File: src/rtl/sram_access_arbiter.sv
// Two-port (AVR / SNES) arbiter sequencing external SRAM accesses as SETUP / ACCESS / HOLD.
// Define SRAM_ARB_ROUND_ROBIN_EN to alternate grants on ties; the default gives the AVR fixed priority.
module sram_access_arbiter #(
  parameter int DWIDTH      = 8,
  parameter int AWIDTH      = 19,
  parameter int WAIT_CYCLES = 1
) (
  input  logic              clk,
  input  logic              rst_n,
  input  logic              avr_req,
  input  logic              avr_we,
  input  logic [AWIDTH-1:0] avr_addr,
  input  logic [DWIDTH-1:0] avr_wdata,
  output logic [DWIDTH-1:0] avr_rdata,
  output logic              avr_ack,
  input  logic              snes_req,
  input  logic              snes_we,
  input  logic [AWIDTH-1:0] snes_addr,
  input  logic [DWIDTH-1:0] snes_wdata,
  output logic [DWIDTH-1:0] snes_rdata,
  output logic              snes_ack,
  output logic [AWIDTH-1:0] sram_addr,
  output logic [DWIDTH-1:0] sram_wdata,
  input  logic [DWIDTH-1:0] sram_rdata,
  output logic              sram_dir,
  output logic              sram_ce_n,
  output logic              sram_oe_n,
  output logic              sram_we_n,
  output logic              busy,
  output logic              grant_snes
);

  typedef enum logic [1:0] {
    IDLE,
    SETUP,
    ACCESS,
    HOLD
  } state_t;

  localparam logic [3:0] WAIT_LOAD = 4'(WAIT_CYCLES);

  state_t     state;
  logic [3:0] wait_cnt;
  logic       cur_we;
  logic       pick_snes;

  // grant_snes still names the previous owner while IDLE, so it doubles as the round-robin pointer
`ifdef SRAM_ARB_ROUND_ROBIN_EN
  assign pick_snes = snes_req && (!avr_req || !grant_snes);
`else
  assign pick_snes = snes_req && !avr_req;
`endif

  always_ff @(posedge clk or negedge rst_n) begin
    if (!rst_n) begin
      state      <= IDLE;
      wait_cnt   <= '0;
      cur_we     <= 1'b0;
      sram_ce_n  <= 1'b1;
      sram_oe_n  <= 1'b1;
      sram_we_n  <= 1'b1;
      sram_dir   <= 1'b1;
      avr_ack    <= 1'b0;
      snes_ack   <= 1'b0;
      busy       <= 1'b0;
      avr_rdata  <= '0;
      snes_rdata <= '0;
      sram_addr  <= '0;
      sram_wdata <= '0;
      grant_snes <= 1'b1;
    end else begin
      avr_ack  <= 1'b0;
      snes_ack <= 1'b0;
      case (state)
        IDLE: begin
          if (avr_req || snes_req) begin
            state      <= SETUP;
            busy       <= 1'b1;
            grant_snes <= pick_snes;
            cur_we     <= pick_snes ? snes_we : avr_we;
            sram_addr  <= pick_snes ? snes_addr : avr_addr;
            sram_wdata <= pick_snes ? snes_wdata : avr_wdata;
            sram_ce_n  <= 1'b0;
            sram_dir   <= pick_snes ? !snes_we : !avr_we;
          end
        end
        SETUP: begin
          state    <= ACCESS;
          wait_cnt <= WAIT_LOAD;
          if (cur_we) begin
            sram_we_n <= 1'b0;
          end else begin
            sram_oe_n <= 1'b0;
          end
        end
        ACCESS: begin
          if (wait_cnt == 4'd0) begin
            state     <= HOLD;
            sram_we_n <= 1'b1;
            sram_oe_n <= 1'b1;
            if (grant_snes) begin
              snes_ack <= 1'b1;
              if (!cur_we) snes_rdata <= sram_rdata;
            end else begin
              avr_ack <= 1'b1;
              if (!cur_we) avr_rdata <= sram_rdata;
            end
          end else begin
            wait_cnt <= wait_cnt - 4'd1;
          end
        end
        HOLD: begin
          // dir was held low through HOLD on writes so data outlives the we_n rise
          state     <= IDLE;
          busy      <= 1'b0;
          sram_ce_n <= 1'b1;
          sram_dir  <= 1'b1;
        end
        default: begin
          state <= IDLE;
        end
      endcase
    end
  end

endmodule

File: config.mk
export PLATFORM = asap7
export DESIGN_NAME = sram_access_arbiter
export DESIGN_NICKNAME = d
export VERILOG_FILES = /design/src/rtl/sram_access_arbiter.sv
export SDC_FILE = /design/constraint.sdc
export NUM_CORES = 1
export LEC_CHECK = 0
export ABC_CLOCK_PERIOD_IN_PS = 180
export BUFFER_PORTS_ARGS = -buffer_cell BUFx2_ASAP7_75t_R
export CORE_AREA = 2 2 12.1 12.3
export CORNER = BC
export CTS_CLUSTER_SIZE = 28
export DETAILED_ROUTE_END_ITERATION = 12
export DIE_AREA = 0 0 14.1 14.3
export HOLD_SLACK_MARGIN = 5.0
export PLACE_DENSITY_LB_ADDON = 0.3
export SETUP_SLACK_MARGIN = 2.0
export SYNTH_ARGS = -nofsm -noshare
export SYNTH_HDL_FRONTEND = slang
export SYNTH_SLANG_ARGS = --single-unit
File: constraint.sdc
# times in ps, capacitances in fF
create_clock -name clk -period 180 [get_ports clk]
set_input_delay 9 -clock clk [delete_from_list [all_inputs] [get_ports clk]]
set_output_delay 9 -clock clk [all_outputs]
set_load 0.5 [all_outputs]
=== Word-level counts from Yosys, hierarchy flattened ===
Index checks and enable logic that the tools add are counted.
W data, S select, Z words.

* Register bits after elaboration: 58
* Input bits: 68
* Output and inout port bits: 51
* Logic and storage cells: 69

* Add/sub/neg operators: 1
* Equal/unequal tests: 8
* Multiplexer cells: 26
* Bitwise operators: 2
* Reductions and logical operators: 17

{| class="wikitable"
|+ Operators with widths
! kind !! number
|-
| $mux W19 || 1
|-
| $mux W1 || 14
|-
| $ne A2 B2 Y1 const B || 5
|-
| $pmux W1 S2 || 5
|-
| $mux W8 || 1
|-
| $pmux W2 S4 || 1
|-
| $pmux W4 S2 || 1
|-
| $reduce_and A2 Y1 || 4
|-
| $reduce_and A4 Y1 || 2
|-
| $reduce_and A3 Y1 || 2
|-
| $eq A2 B2 Y1 const B || 2
|-
| $logic_not A4 Y1 || 1
|-
| $mux W2 || 2
|-
| $mux W4 || 1
|-
| $reduce_bool A2 Y1 || 2
|-
| $sub A4 B1 Y4 const B || 1
|-
| $logic_not A1 Y1 || 3
|-
| $eq A2 B1 Y1 const B || 1
|-
| $logic_not A2 Y1 || 1
|-
| $not A1 Y1 || 2
|-
| $logic_and A1 B1 Y1 || 1
|-
| $logic_or A1 B1 Y1 || 1
|}

=== Longest topological paths before layout ===
Gate-level depths: netlist of run 1.

* Word-level depth: 5
* Depth in mapped cells: 6
* Depth with buffers taken out: 4

=== Worst setup path after synthesis of run 1 ===
OpenSTA, ideal clock, no wires.

* Path type: register to register
* Start: reg state[0]
* End: reg avr_rdata[2]
* Library setup time: 14.6 ps
* Data arrival time: 153.9 ps
* Data required time: 165.4 ps
* Setup slack: 11.4 ps
* Stages on the path, launching flop included: 7
* Path buffers: 2
* Period minus slack after synthesis: 168.6 ps
* Path through: DFFASRHQNx1 > INVx2 > OR5x1 > BUFx6f > BUFx12f > NAND2x1 > OA21x2

* Word-level cells in the longest chain between the ends: 2

{| class="wikitable"
|+ Ends and longest elaborated chain
! element !! RTL line !! RTL
|-
| start: declaration || 42 || <nowiki>state_t state;</nowiki>
|-
| start signal: assignment || 56 || <nowiki>state <= IDLE;</nowiki>
|-
| start signal: assignment || 77 || <nowiki>state <= SETUP;</nowiki>
|-
| start signal: assignment || 88 || <nowiki>state <= ACCESS;</nowiki>
|-
| $eq A2 B2 Y1 || 74 || <nowiki>case (state)</nowiki>
|-
| $reduce_and A4 Y1 (no source line) || n/a ||
|-
| end signal: assignment || 106 || <nowiki>if (!cur_we) avr_rdata <= sram_rdata;</nowiki>
|-
| end: declaration || 14 || <nowiki>output logic [DWIDTH-1:0] avr_rdata,</nowiki>
|}

Every way passes these cells.
A chain may end at the register's enable or synchronous reset.

=== Worst setup path in the final report of run 1 ===
* Start: reg state[0]
* End: reg avr_rdata[0]

Same word-level chain as after synthesis.

==> impl_metrics.tcl, run 1 <==
set metrics [dict create \
    cp_max_fo 8 \
    pwr-share-clk 0.114 \
    antenna_cells 0 \
    whs_ps 6.43 \
    m3_length_um 529 \
    relSlewSlack 0.731 \
    swShare 0.325 \
    p_per_area_nw_per_um2 39700 \
    synthCells 325 \
    required_ps 209 \
    crit_buf_inv 3 \
    avgSynthCellArea_um2 0.135 \
    ys_seq_area_frac 0.501 \
    final_util 0.639 \
    worstHoldPathType "primary input to register" \
    cts_sinks 58 \
    worstSetupPathType "register to register" \
    grt_pass1_wl_um 1830 \
    die_h_um 14.3 \
    max-clock-path-buffers 2 \
    wirelength_m2_um 415 \
    ff2ff_setup_slack_ps 4 \
    slew_viol_final 0 \
    row_count 37 \
    cp-start-kind "register" \
    yosys.area.top_type "DFFASRHQNx1" \
    seq_power_share 0.371 \
    dieWidth_um 14.1 \
    clkTransAtPathRegs_ps 19 \
    seq_area_um2 22.0 \
    total_power_mw 2.55 \
    grt_usage 0.0696 \
    post-route-drc-count 0 \
    finalCritPeriodShare 0.976 \
    critPathLaunch "state[0]" \
    vdd_drop_max_uv 13500 \
    initial_core_util 0.437 \
    viasPerCell 6.00 \
    fillers 535 \
    via_count 3975 \
    cpMaxStageDelayCell "DFFASRHQNx1" \
    finalClockSkew_ps 3.00 \
    cts_tree "built" \
    period_needed_ps 176 \
    gp_congestion 0.586 \
    p_leak_nw 31.7 \
    boundaryPins 119 \
    final_hold_viol_count 0 \
    max_freq_ghz 5.69 \
    wire_per_inst_um 1.79 \
    rr_worst_depth 6 \
    drt_iter0_drc 58 \
    dp_hpwl_um 881 \
    combPwrFrac 0.516 \
    wl_um 1190 \
    ys_types 26 \
    multi_input_area_um2 17.6 \
    crit_family "flip-flops" \
    yosysWarnings 1 \
    grt_setup_unrepaired "yes" \
    path_depth 6 \
    grt_max_degree 37 \
    worst-slew-pin-transition_ps 86.1 \
    setup_viol 0 \
    path_cells "INVx2 -> OR5x1 -> BUFx6f -> NAND2x1 -> OA21x2 -> BUFx2" \
    clk_latency_ps 43 \
    syn2layout_area_growth_pct 46.1 \
    ys_top_cells_by_area "DFFASRHQNx1 (50%), AO21x1 (14%), OA21x2 (11%), OR3x1 (6.2%), INVx1 (5.7%)" \
    arrival_ps 205 \
    power.internal_mw 1.72 \
    end_kind "register" \
    setup_tns_ps 0 \
    worst_slack_ps 4.29 \
    r2r-end "avr_rdata[0]" \
    first_pass_iters 5 \
    nets 656 \
    cap_violations 0 \
    numPortBuffers 118 \
    max_stage_delay_ps 54 \
    htree_levels 3 \
    ctsResizeCount 0 \
    endpoint "avr_rdata[0]" \
    dieArea_um2 202 \
    hold_path_depth 5 \
    post-place-ws_ps 13.2 \
    switchingPower_mw 0.829 \
    synth_top_area_frac 0.501 \
    fp.coreArea_um2 100 \
    status "finished, final reports clean" \
    m4_length_um 182 \
    synth_area_um2 43.9 \
    drtAntennaViolNets 0 \
    synth-seq-cells 58 \
    grt_overflow 0 \
    grt_pass1_vias 3638 \
    cts-root-buf "BUFx2" \
    numCtsBuffers 9 \
    r2r-start "state[0]" \
    drive_above_1_share 0.480 \
]
## per-stage QoR
stage,area (um2),cells
finish,64.1,663
detailed placement,57.0,570
CTS,62.9,647
floorplan,46.4,382
global route,64.1,663
global placement,57.0,570
## worst min-delay path, stage by stage
cell and delay [ps]:
BUFx2 10, OR3x1 11, AO21x1 14, BUFx2 13
NAND2x1 6
## layer usage
layer,GRT usage,share of wire
M3,0.126,0.44
M6,0,0
M4,0.0464,0.15
M2,0.143,0.35
M5,0.0291,0.051
M7,0,0
## cells in the mapped netlist, drive strengths merged
library cell  number
AO32               1
OR4                1
AND4               1
NOR2               1
AOI211             1
AO21              70
DFFASRHQN         58
AOI21              1
OR2                2
AND2               4
INV               60
OR5                1
OA21              46
NAND2             17
AND3               7
BUF               18
OAI21              2
TIEHI              1
OA211              2
OR3               31
## layout by cell type (no fill, tap or decap), types with 2 or more instances in the layout
cell	count
AND2x2	3
AND3x1	7
AO21x1	70
BUFx2	206
BUFx3	12
BUFx6f	5
DFFASRHQNx1	58
INVx1	57
INVx2	3
NAND2x1	16
OA211x2	2
OA21x2	46
OAI21x1	2
OR2x2	2
OR3x1	31
TIEHIx1	58
## cells by family after synthesis
| group | Yosys count | share of synthesized area |
|---|---|---|
| AOI/OAI and AO/OA | 123 | 0.267 |
| DFF | 58 | 0.501 |
| buffers and inverters | 78 | 0.0977 |
| and+or+nand+nor | 65 | 0.134 |
| other | 1 | 0.000997 |
## power groups by stage
stage,Combinational [mW],Sequential [mW],Clock (mW)
2_1_floorplan,0.836,0.953,0
5_1_grt,1.39,0.957,0.309
6_report,1.31,0.944,0.290
4_1_cts,1.31,0.946,0.295
3_5_place_dp,1.24,0.958,0
3_3_place_gp,1.23,0.955,0
## worst min-delay path by stage
stage / startpoint / end / slack [ps]
2_1_floorplan: rst_n / grant_snes / -17
3_3_place_gp: rst_n / wait_cnt[2] / 25
3_5_place_dp: rst_n / wait_cnt[2] / 25
4_1_cts: snes_wdata[3] / sram_wdata[3] / 5
5_1_grt: snes_wdata[4] / sram_wdata[4] / 5
6_report: snes_we / sram_dir / 6
## what timing repair did
action / in CTS / in global routing
setup buffers: 0 / 3
hold buffers: 65 / 12
endpoints found under the hold margin: 68 / 12
setup endpoints to repair: 0 / 5
## layout make-up
| type | instances | share of cell area |
|---|---|---|
| well taps | 74 | 0.0337 |
| flip-flops and latches | 58 | 0.343 |
| multi-input cells | 188 | 0.274 |
| clock buffers | 12 | 0.0177 |
| repair buffers | 213 | 0.251 |
| tie cells | 58 | 0.0396 |
| inverters | 60 | 0.0416 |
## registers in the layout, summed over array words and instances (netlist names)
name / count
wait_cnt: 4
snes_ack: 1
avr_rdata: 8
sram_oe_n: 1
sram_addr: 19
grant_snes: 1
sram_wdata: 8
state: 2
sram_we_n: 1
busy: 1
sram_dir: 1
snes_rdata: 8
avr_ack: 1
cur_we: 1
sram_ce_n: 1
(Power assumes the default switching activity.)
==> run 2, diff against run 1 <==
--- a/config.mk
+++ b/config.mk
@@ -14,7 +14,7 @@
 export DIE_AREA = 0 0 14.1 14.3
 export HOLD_SLACK_MARGIN = 5.0
 export PLACE_DENSITY_LB_ADDON = 0.3
-export SETUP_SLACK_MARGIN = 2.0
+export SETUP_SLACK_MARGIN = 50.0
 export SYNTH_ARGS = -nofsm -noshare
 export SYNTH_HDL_FRONTEND = slang
 export SYNTH_SLANG_ARGS = --single-unit
==> run 2 against run 1 <==
Against the previous run:
- non-clock buffer count increased by 21
- global-route usage grew 0.67 points
- sequential power down 0.7%
- flip-flop and latch count stayed put
- largest cell class unchanged
==> impl_metrics.tcl, run 2 (synthesis gave the netlist of run 1 again) <==
set metrics [dict create \
    clkTransAtPathRegs_ps 22 \
    worstSetupPathType "register to register" \
    post-route-drc-count 0 \
    cp-start-kind "register" \
    max-clock-path-buffers 2 \
    numPortBuffers 118 \
    wl_um 1300 \
    multi_input_area_um2 18.0 \
    grt_usage 0.0763 \
    layout_commonest_cell "BUFx2" \
    htree_levels 3 \
    arrival_ps 193 \
    row_count 37 \
    dpl.cell_count 573 \
    dieArea_um2 202 \
    finalClockSkew_ps 2.96 \
    rr_worst_depth 5 \
    finalCritPeriodShare 0.902 \
    antenna_cells 0 \
    cts_sinks 58 \
    end_kind "register" \
    via_count 4100 \
    syn2layout_area_growth_pct 53.5 \
    drtAntennaViolNets 0 \
    period_needed_ps 162 \
    clk_latency_ps 43 \
    fp.coreArea_um2 100 \
    cap_violations 0 \
    numCtsBuffers 9 \
    wire_per_inst_um 1.88 \
    required_ps 211 \
    grt_setup_unrepaired "yes" \
    first_pass_iters 4 \
    drive_above_1_share 0.515 \
    vdd_drop_max_uv 12600 \
    max_freq_ghz 6.16 \
    initial_core_util 0.437 \
    relSlewSlack 0.724 \
    layout_common_cells "BUFx2 (207), AO21x1 (70), DFFASRHQNx1 (58), TIEHIx1 (58), INVx1 (55)" \
    grt_pass1_vias 4013 \
    boundaryPins 119 \
    final_hold_viol_count 0 \
    setup_tns_ps 0 \
    dp_hpwl_um 897 \
    die_h_um 14.3 \
    dieWidth_um 14.1 \
    gp_congestion 0.599 \
    regMostFlops "sram_addr" \
    status "finished, final reports clean" \
    grt_max_degree 29 \
    worstHoldPathType "primary input to register" \
    grt_overflow 0 \
    fillers 541 \
    cp_max_fo 7 \
    worst-slew-pin-transition_ps 88.4 \
    largest_register_ffs 19 \
    grt_pass1_wl_um 2010 \
    nets 679 \
    p_per_area_nw_per_um2 41800 \
    hold_path_depth 4 \
    cts-root-buf "BUFx2" \
    drt_iter0_drc 95 \
    seq_area_um2 22.0 \
    setup_viol 0 \
    viasPerCell 5.94 \
    p_leak_nw 34.8 \
    cts_tree "built" \
    stdcell_count 690 \
    slew_viol_final 0 \
]
## run 2: cell types whose count changed in the layout (fill, tap and decap cells not counted), sizes merged
| cell | before | now |
|---|---|---|
| BUF | 225 | 250 |
| OA21 | 46 | 47 |
| AND4 | 1 | 2 |
## run 2: layout make-up
cell class | count | area share
sequential | 58 | 0.326
timing repair buffer | 234 | 0.270
multi-input combinational | 190 | 0.267
inverter | 60 | 0.0403
tie | 58 | 0.0377
tap | 74 | 0.0320
clock buffer | 16 | 0.0260
## run 2: what timing repair did
action,in CTS,in global routing
hold buffers,70,6
pin swaps,4,4
endpoints found under the setup margin,58,60
setup buffers,16,3
gates cloned,5,1
resized for setup,10,7
hold endpoints to repair,67,6
## run 2: worst paths after layout
path,startpoint,endpoint,slack [ps]
hold reg to reg,sram_ce_n,sram_ce_n,39
min in group asynchronous,rst_n,avr_rdata[5],13
setup / recovery,wait_cnt[1],avr_rdata[5],18
setup reg to reg,wait_cnt[1],avr_rdata[5],18
hold / removal,snes_wdata[4],sram_wdata[4],7
max in group asynchronous,rst_n,sram_dir,106
## run 2: power by group
part	internal, mW	switching (mW)	leakage (nW)	total, mW
Clock	0.223	0.169	1.36	0.393
Combinational	0.864	0.619	26.5	1.48
Sequential	0.828	0.108	6.95	0.937
Total	1.92	0.897	34.8	2.81
## run 2: critical path, stage by stage (launching register included)
cell	delay [ps]
DFFASRHQNx1	54
NAND2x2	11
OR5x1	36
BUFx6f	20
NAND2x1	10
OA21x2	16
## run 2: metrics by stage
| step | setup WS (ps) | hold slack, ps | power (mW) | util | cell area [um2] |
|---|---|---|---|---|---|
| 2_1_floorplan | 11.6 | -16.8 | 1.80 | - | 46.5 |
| 3_3_place_gp | 14.2 | 25.4 | 2.19 | 0.571 | 57.3 |
| 3_5_place_dp | 11.0 | 24.5 | 2.21 | 0.571 | 57.3 |
| 4_1_cts | 17.3 | 5.07 | 2.77 | 0.661 | 66.3 |
| 5_1_grt | 13.7 | 4.99 | 2.92 | 0.671 | 67.3 |
| 6_report | 17.7 | 6.58 | 2.81 | 0.671 | 67.3 |
## run 2: per-layer routing
layer	wire (um)	track usage	up-vias
M7	0	0	-
M6	0	0	0
M5	61	0.0293	0
M4	185	0.0472	67
M3	615	0.151	285
M2	435	0.147	2157
M1	-	-	1591
==> run 3, diff against run 2 <==
--- a/config.mk
+++ b/config.mk
@@ -5,14 +5,14 @@
 export SDC_FILE = /design/constraint.sdc
 export NUM_CORES = 1
 export LEC_CHECK = 0
-export ABC_CLOCK_PERIOD_IN_PS = 180
+export ABC_CLOCK_PERIOD_IN_PS = 170
 export BUFFER_PORTS_ARGS = -buffer_cell BUFx2_ASAP7_75t_R
 export CORE_AREA = 2 2 12.1 12.3
 export CORNER = BC
 export CTS_CLUSTER_SIZE = 28
 export DETAILED_ROUTE_END_ITERATION = 12
 export DIE_AREA = 0 0 14.1 14.3
-export HOLD_SLACK_MARGIN = 5.0
+export HOLD_SLACK_MARGIN = 3.0
 export PLACE_DENSITY_LB_ADDON = 0.3
 export SETUP_SLACK_MARGIN = 50.0
 export SYNTH_ARGS = -nofsm -noshare
==> constraint.sdc (replaced) <==
# times in ps, capacitances in fF
create_clock -name clk -period 170 [get_ports clk]
set_input_delay 8.5 -clock clk [delete_from_list [all_inputs] [get_ports clk]]
set_output_delay 8.5 -clock clk [all_outputs]
set_load 0.5 [all_outputs]
==> run 3 against run 2 <==
Against the previous run:
- utilization up 2.2 points
- sequential power is 4.6% higher
- cell count increased by 2.0%
- largest cell class unchanged
==> impl_metrics.tcl, run 3 (synthesis gave the netlist of run 1 again) <==
set metrics [dict create \
    status "finished, final reports clean" \
    grt_pass1_wl_um 1960 \
    dieWidth_um 14.1 \
    setup_viol 0 \
    cp-start-kind "register" \
    grt_overflow 0 \
    htree_levels 3 \
    wire_per_inst_um 1.83 \
    boundaryPins 119 \
    antenna_cells 0 \
    arrival_ps 195 \
    dieArea_um2 202 \
    numPortBuffers 118 \
    period_needed_ps 165 \
    gp_congestion 0.613 \
    vdd_drop_max_uv 15000 \
    wl_um 1290 \
    drive_above_1_share 0.522 \
    first_pass_iters 4 \
    grt_max_degree 31 \
    worstSetupPathType "register to register" \
    viasPerCell 5.97 \
    via_count 4202 \
    drtAntennaViolNets 0 \
    cts_tree "built" \
    cts_sinks 58 \
    row_count 37 \
    regMostFlops "sram_addr" \
    largest_register_ffs 19 \
    drt_iter0_drc 66 \
    initial_core_util 0.437 \
    syn2layout_area_growth_pct 58.5 \
    post-route-drc-count 0 \
    placed_area_um2 57.6 \
    max_stage_delay_ps 57 \
    p_leak_nw 37.0 \
    fillers 519 \
    layout_commonest_cell "BUFx2" \
    worstHoldPathType "primary input to register" \
    finalCritPeriodShare 0.969 \
    cap_violations 0 \
    cp_max_fo 8 \
    numCtsBuffers 9 \
    cpMaxStageDelayCell "DFFASRHQNx1" \
    die_h_um 14.3 \
    layout_common_cells "BUFx2 (148), BUFx3 (97), AO21x1 (70)" \
    total_power_mw 3.22 \
    fp.coreArea_um2 100 \
    relSlewSlack 0.695 \
    max_freq_ghz 6.07 \
    max-clock-path-buffers 2 \
    final_area_um2 69.5 \
    dp_hpwl_um 905 \
    p_per_area_nw_per_um2 46300 \
    clk_latency_ps 44 \
    slew_viol_final 0 \
    end_kind "register" \
    clkTransAtPathRegs_ps 22 \
    required_ps 200 \
    setup_tns_ps 0 \
    finalClockSkew_ps 3.50 \
    cts-root-buf "BUFx2" \
    grt_pass1_vias 3986 \
    grt_usage 0.0743 \
    final_hold_viol_count 0 \
    worst-slew-pin-transition_ps 97.5 \
    path_cells "NAND2x2 -> OR5x1 -> BUFx6f -> NAND2x1 -> OA21x2" \
    grt_setup_unrepaired "yes" \
    nets 694 \
]
run 3: repair_timing:
action	in CTS	in global routing
hold buffers	62	6
endpoints found under the setup margin	86	107
pin swaps	2	2
hold endpoints to repair	104	6
resized for setup	36	34
cloned	5	1
setup buffers	23	16
run 3: critical path, delay by kind of cell, from the launching register on:
family	cells	cell delay, ps
compound gates	1	16
buf+inv	1	20
simple gates	3	57
flops	1	57
run 3: area by class of cell:
class | instances | area, um2 | area share
Sequential cell | 58 | 22.0 | 0.316
Timing Repair Buffer | 251 | 20.9 | 0.300
Multi-Input combinational cell | 188 | 17.7 | 0.255
Inverter | 60 | 2.71 | 0.0390
Tie cell | 58 | 2.54 | 0.0365
Tap cell | 74 | 2.16 | 0.0310
Clock buffer | 14 | 1.49 | 0.0214
Clock inverter | 1 | 0.0729 | 0.00105
run 3: metrics by stage:
stage / setup slack, ps / std cells / hold slack [ps] / util
detailed placement: 11.3 / 576 / 26.2 / 0.574
global placement: 12.8 / 576 / 26.4 / 0.574
floorplan: 1.63 / 382 / -17.3 / -
CTS: 6.90 / 681 / 3.75 / 0.667
global route: 2.16 / 704 / 3.06 / 0.693
finish: 5.32 / 704 / 5.23 / 0.693
run 3: where the power goes:
group / switching (mW) / internal [mW]
combinational: 0.713 / 1.15
sequential: 0.103 / 0.877
clock: 0.181 / 0.198
run 3: layer usage:
| layer | vias up | routed length [um] | GRT usage |
|---|---|---|---|
| M1 | 1615 | - | - |
| M7 | - | 0 | 0 |
| M4 | 75 | 194 | 0.0504 |
| M3 | 332 | 610 | 0.146 |
| M6 | 0 | 0 | 0 |
| M2 | 2180 | 422 | 0.144 |
| M5 | 0 | 59 | 0.0253 |
run 3: final timing paths:
check | start | to | slack [ps] | depth (start not counted)
worst max-delay path | wait_cnt[1] | avr_rdata[5] | 5 | 5
worst min-delay path | snes_wdata[1] | sram_wdata[1] | 5 | 4
worst max register to register | wait_cnt[1] | avr_rdata[5] | 5 | 5
worst min register to register | sram_we_n | sram_we_n | 48 | 2
max in group asynchronous | rst_n | sram_ce_n | 89 | 6
min in group asynchronous | rst_n | snes_rdata[2] | 8 | 5
